<file path="src/rtl/mod_exp_requester_pkg.sv">
// Shared definitions for the mod_exp requester: FSM state encoding and default sizing.
package mod_exp_requester_pkg;

  typedef enum logic [2:0] {
    ST_IDLE  = 3'd0,
    ST_ISSUE = 3'd1,
    ST_GUARD = 3'd2,
    ST_WAIT  = 3'd3,
    ST_HOLD  = 3'd4
  } state_t;

  localparam int DEF_WIDTH   = 32;
  localparam int DEF_TIMEOUT = 65535;

endpackage

</file>
<file path="src/rtl/mod_exp_requester.sv">
// Initiator for one mod_exp core: one job per message word with a latched key,
// results returned on a backpressured stream, each job bounded by a watchdog.
module mod_exp_requester
  import mod_exp_requester_pkg::*;
#(
  parameter int WIDTH   = DEF_WIDTH,
  parameter int TIMEOUT = DEF_TIMEOUT
) (
  input  logic             clk,
  input  logic             rst_n,
  input  logic             key_load,
  input  logic [WIDTH-1:0] key_exp,
  input  logic [WIDTH-1:0] key_mod,
  input  logic             in_valid,
  output logic             in_ready,
  input  logic [WIDTH-1:0] in_msg,
  output logic             out_valid,
  input  logic             out_ready,
  output logic [WIDTH-1:0] out_data,
  output logic             out_err,
  output logic [WIDTH-1:0] me_base,
  output logic [WIDTH-1:0] me_exponent,
  output logic [WIDTH-1:0] me_modulo,
  output logic             me_valid,
  input  logic             me_ready,
  input  logic [WIDTH-1:0] me_result
);

  localparam int CNT_W = $clog2(TIMEOUT + 1);

  state_t           state, state_nx;
  logic [CNT_W-1:0] cnt;
  logic [WIDTH-1:0] key_exp_q, key_mod_q;
  logic             idle, load_key, accept, mod_zero, mod_one, timeout_hit;

  assign idle        = (state == ST_IDLE);
  assign load_key    = idle && key_load;
  assign accept      = idle && !key_load && in_valid;
  assign mod_zero    = (key_mod_q == '0);
  assign mod_one     = (key_mod_q == WIDTH'(1));
  // The GUARD cycle counts toward the budget, so the abort lands TIMEOUT+1 cycles after ISSUE.
  assign timeout_hit = (cnt == CNT_W'(TIMEOUT - 1));

  assign in_ready  = rst_n && idle && !key_load;
  assign me_valid  = (state == ST_ISSUE);
  assign out_valid = (state == ST_HOLD);

  always_ff @(posedge clk or negedge rst_n) begin
    if (!rst_n) state <= ST_IDLE;
    else        state <= state_nx;
  end

  always_comb begin
    state_nx = state;
    case (state)
      ST_IDLE: begin
        if (accept) state_nx = (mod_zero || mod_one) ? ST_HOLD : ST_ISSUE;
      end
      ST_ISSUE: state_nx = ST_GUARD;
      ST_GUARD: state_nx = ST_WAIT;
      ST_WAIT: begin
        if (me_ready || timeout_hit) state_nx = ST_HOLD;
      end
      ST_HOLD: begin
        if (out_ready) state_nx = ST_IDLE;
      end
      default: state_nx = ST_IDLE;
    endcase
  end

  always_ff @(posedge clk or negedge rst_n) begin
    if (!rst_n) begin
      key_exp_q   <= '0;
      key_mod_q   <= '0;
      me_base     <= '0;
      me_exponent <= '0;
      me_modulo   <= '0;
      out_data    <= '0;
      out_err     <= 1'b0;
      cnt         <= '0;
    end else begin
      if (load_key) begin
        key_exp_q <= key_exp;
        key_mod_q <= key_mod;
      end
      // Operands are latched at acceptance and stay put until the next job.
      if (accept) begin
        me_base     <= in_msg;
        me_exponent <= key_exp_q;
        me_modulo   <= key_mod_q;
        out_data    <= '0;
        out_err     <= mod_zero;
      end
      case (state)
        ST_GUARD: cnt <= cnt + CNT_W'(1);
        ST_WAIT: begin
          cnt <= cnt + CNT_W'(1);
          if (me_ready) begin
            out_data <= me_result;
            out_err  <= 1'b0;
          end else if (timeout_hit) begin
            out_data <= '0;
            out_err  <= 1'b1;
          end
        end
        ST_HOLD: begin
          if (out_ready) cnt <= '0;
        end
        default: ;
      endcase
    end
  end

endmodule

</file>
<file path="config.mk">
export PLATFORM = asap7
export DESIGN_NAME = mod_exp_requester
export DESIGN_NICKNAME = d
export VERILOG_FILES = /design/src/rtl/mod_exp_requester_pkg.sv /design/src/rtl/mod_exp_requester.sv
export SDC_FILE = /design/constraint.sdc
export NUM_CORES = 1
export LEC_CHECK = 0
export ABC_AREA = 1
export ABC_CLOCK_PERIOD_IN_PS = 270
export BUFFER_PORTS_ARGS = -buffer_cell BUFx2_ASAP7_75t_R
export CAP_MARGIN = 20
export CORE_MARGIN = 2
export CORE_UTILIZATION = 45
export CORNER = TC
export CTS_CLUSTER_DIAMETER = 10
export DETAILED_ROUTE_END_ITERATION = 10
export GPL_TIMING_DRIVEN = 0
export PLACE_DENSITY_LB_ADDON = 0.15
export SETUP_SLACK_MARGIN = 2.0
export SYNTH_ARGS = -nofsm -noshare
export SYNTH_HDL_FRONTEND = slang
export SYNTH_SLANG_ARGS = --single-unit
</file>
<file path="constraint.sdc">
# times in ps, capacitances in fF
create_clock -name clk -period 270 [get_ports clk]
set_input_delay 81 -clock clk [delete_from_list [all_inputs] [get_ports clk]]
set_output_delay 81 -clock clk [all_outputs]
set_load 2 [all_outputs]
</file>
==> metrics <==
status complete, but fails checks; failing checks negative setup slack; M2 WL 1400 µm; Syn Inst Count 991; synth unique cells 28; R2R Path End me_exponent[12]$_DFFE_PN0P_; detailed-route via count between 10,000 and 15,000; Setup-failing EPs final 330; Max Cap Viol 0; largest net degree at the start of global routing 79; syn_area_per_cell 0.148 µm²; Site Rows 66; synth warn 1; sequential cell area roughly 80 µm²; Hold WS 5.24 ps; DR WL M3 1960 µm; Ports about 270; Max Freq 2930 MHz; Max FO, Critical Path 4; gpl congestion 0.564; routed wl M4 447 µm; worst-path cell chain BUFx3, INVx3, AND3x1, BUFx6f, BUFx6f; nets 1,947; Crit path largest cell delay 62 ps; Seq/Total Area, Yosys a little over half; post-synthesis register bit count 212; Slew HR 47.7%; detailed placer's ending HPWL approximately 2700 µm; critical path required time 189 ps; Remaining DRCs 0; Iter 0 DRT Violations 202; Worst Setup End Kind output pin; r2r worst-path depth 11; Crit. Startpoint state[2]$_DFFE_PN0P_; core area 320 µm²; final hold vios 0; slowest cell on the critical path DFFASRHQNx1; R2R Path Start state[1]$_DFFE_PN0P_; vias per cell 5.99; clk_skew about 8.7 ps; post-route ant nets 0; area of the multi-input gates between 50 and 60 µm²; first-pass GRT wire length 5700 µm; Post-Syn Area 147 µm²; Sink Count 212; Worst-Skew Late Latency around 100 ps; clk buf depth 3; H-tree depth 1; Initial Utilization 45.8%; Worst Setup Start Kind register; Synth top area share 54.8%; Routed Wire Length 4030 µm; CTS tree done; fillers 1,501; VDD IR max 6460 µV; critical path arrival 260 ps; CP Capture Point out_valid; number of buffers created by CTS 26; Synth area leader DFFASRHQNx1; Wirelength per Cell 2.05 µm; Antenna diodes 0; P&R area growth vs syn 57.3%; Total GRT Usage under 10%; Most Frequent Cell on Critical Path BUFx6f; final setup margin -70.8 ps; Post-Place Worst Slack -80.5 ps; HP Class input pin to register; max-slew violation count 0; worst slew pin tran 167 ps; Die W 22.1 µm; Overflow after GRT 0; kind of critical path register to output pin; clk root buf BUFx4; Die Ht 22.1 µm; die area approximately 490 µm²; min cycle time layout 341 ps; Power Density roughly 23,000 nW/µm²; fin crit share 126%; leakage 207 nW; clk slew on worst S/H paths approximately 15 ps; share of cells above drive strength 1 47.2%; RSZ-0062 raised after global routing yes; drt first pass iters 4; reg-to-reg slack, setup -33 ps; vias in the first global route between 10,000 and 15,000; main area contributors after synthesis DFFASRHQNx1 (55%), NAND2x1 (10%), NOR2x1 (7.9%); IO buf count 265
flip-flops by register name, summed over array words and instances (netlist names):
register     count
me_exponent     32
key_exp_q       32
key_mod_q       32
cnt             16
state            3
me_base         32
out_err          1
out_data        32
me_modulo       32
layout by cell type (no fill, tap or decap), types with 2 or more instances in the layout:
cell type / synthesis / routed
AND2x2: 11 / 11
AND3x1: 11 / 9
AO21x1: 91 / 91
AO21x2: 10 / 10
AO22x1: 2 / 2
AOI21x1: 12 / 12
BUFx10: 0 / 2
BUFx12f: 3 / 53
BUFx2: 17 / 261
BUFx24: 0 / 3
BUFx3: 20 / 275
BUFx4: 0 / 3
BUFx4f: 0 / 3
BUFx6f: 10 / 43
BUFx8: 0 / 34
DFFASRHQNx1: 212 / 212
INVx1: 153 / 144
INVx2: 3 / 10
INVx3: 2 / 3
NAND2x1: 169 / 135
NAND2x2: 5 / 39
NAND3x1: 5 / 5
NOR2x1: 133 / 100
NOR2x2: 1 / 34
NOR3x1: 2 / 2
OA21x2: 70 / 70
OAI21x1: 39 / 39
TIEHIx1: 1 / 212
XOR2x2: 5 / 5
critical path: cells and delay by family, from the launching register on:
kind                   cells  cell delay [ps]
buffers and inverters      4               70
AND/OR/NAND/NOR            1               28
flip-flops                 1               62
Yosys cell counts:
cell / instances
NAND2x1: 169
INVx2: 3
AO21x1: 91
OA21x2: 70
INVx1: 153
AO22x1: 2
BUFx3: 20
AND2x2: 11
NOR2x1: 133
XOR2x2: 5
OR2x2: 1
NOR3x1: 2
NOR2x2: 1
INVx3: 2
TIEHIx1: 1
AO21x2: 10
AOI21x1: 12
BUFx6f: 10
NAND2x2: 5
BUFx12f: 3
NAND3x1: 5
BUFx2: 17
OAI21x1: 39
DFFASRHQNx1: 212
AOI211x1: 1
OAI22x1: 1
AO32x1: 1
AND3x1: 11
routing by layer:
layer / vias up / track usage [%] / share of wire (%)
M4: 194 / 3.25 / 11
M1: 4462 / - / -
M2: 6323 / 20.4 / 35
M6: 2 / 0 / 0
M7: - / 0 / 0
M5: 2 / 3.83 / 5.6
M3: 764 / 17.2 / 49
where the power goes:
group / internal (mW) / switching [mW] / leakage (nW)
clock network: 0.509 / 0.328 / 9.81
registers: 1.48 / 0.295 / 36.6
logic: 1.58 / 1.20 / 161
metrics by stage:
stage                     area, µm²  setup TNS (ps)  util (%)  power, mW  cells
after global routing            231           -7486      72.0       5.57   1962
after floorplan                 156               0         -       3.10   1202
after detailed placement        180           -2583      56.2       3.61   1601
final                           231           -4362      72.0       5.39   1962
after global placement          179          -42580      55.9       3.60   1599
after CTS                       212           -1542      66.2       5.03   1823
worst min-delay path by stage:
stage,from,end,slack (ps),cells after the start
after global placement,cnt[6]$_DFFE_PN0P_,cnt[6]$_DFFE_PN0P_,58,1
after global routing,key_exp[27],key_exp_q[27]$_DFFE_PN0P_,-0.1,2
final,me_result[8],out_data[8]$_DFF_PN0_,5,3
after floorplan,cnt[6]$_DFFE_PN0P_,cnt[6]$_DFFE_PN0P_,57,1
after detailed placement,cnt[6]$_DFFE_PN0P_,cnt[6]$_DFFE_PN0P_,61,1
after CTS,me_result[30],out_data[30]$_DFF_PN0_,0.005,3
timing repair:
action | 4_1_cts | 5_1_grt
pin swaps | 62 | 22
hold buffers | 59 | 63
cloned | 12 | 15
setup buffers | 108 | 62
setup endpoints to repair | 331 | 335
endpoints found under the hold margin | 122 | 66
kinds of logic after synthesis:
family                    count (synthesis)  share of synthesized area (%)
AOI/OAI and AO/OA                       227                           15.5
other                                     1                         0.0298
and+or+nand+nor                         338                           20.7
xor gates and xnor gates                  5                          0.547
DFF                                     212                           54.8
buffers and inverters                   208                           8.35
layout make-up:
cell class | count | area share (%)
Sequential cell | 212 | 34.8
Tap cell | 132 | 1.67
Timing Repair Buffer | 585 | 23.7
Clock buffer | 45 | 3.15
Multi-Input combinational cell | 570 | 25.2
Inverter | 158 | 3.12
Tie cell | 212 | 4.02
Buffer | 48 | 4.37
Note: power is estimated with default switching activity, not from simulation.
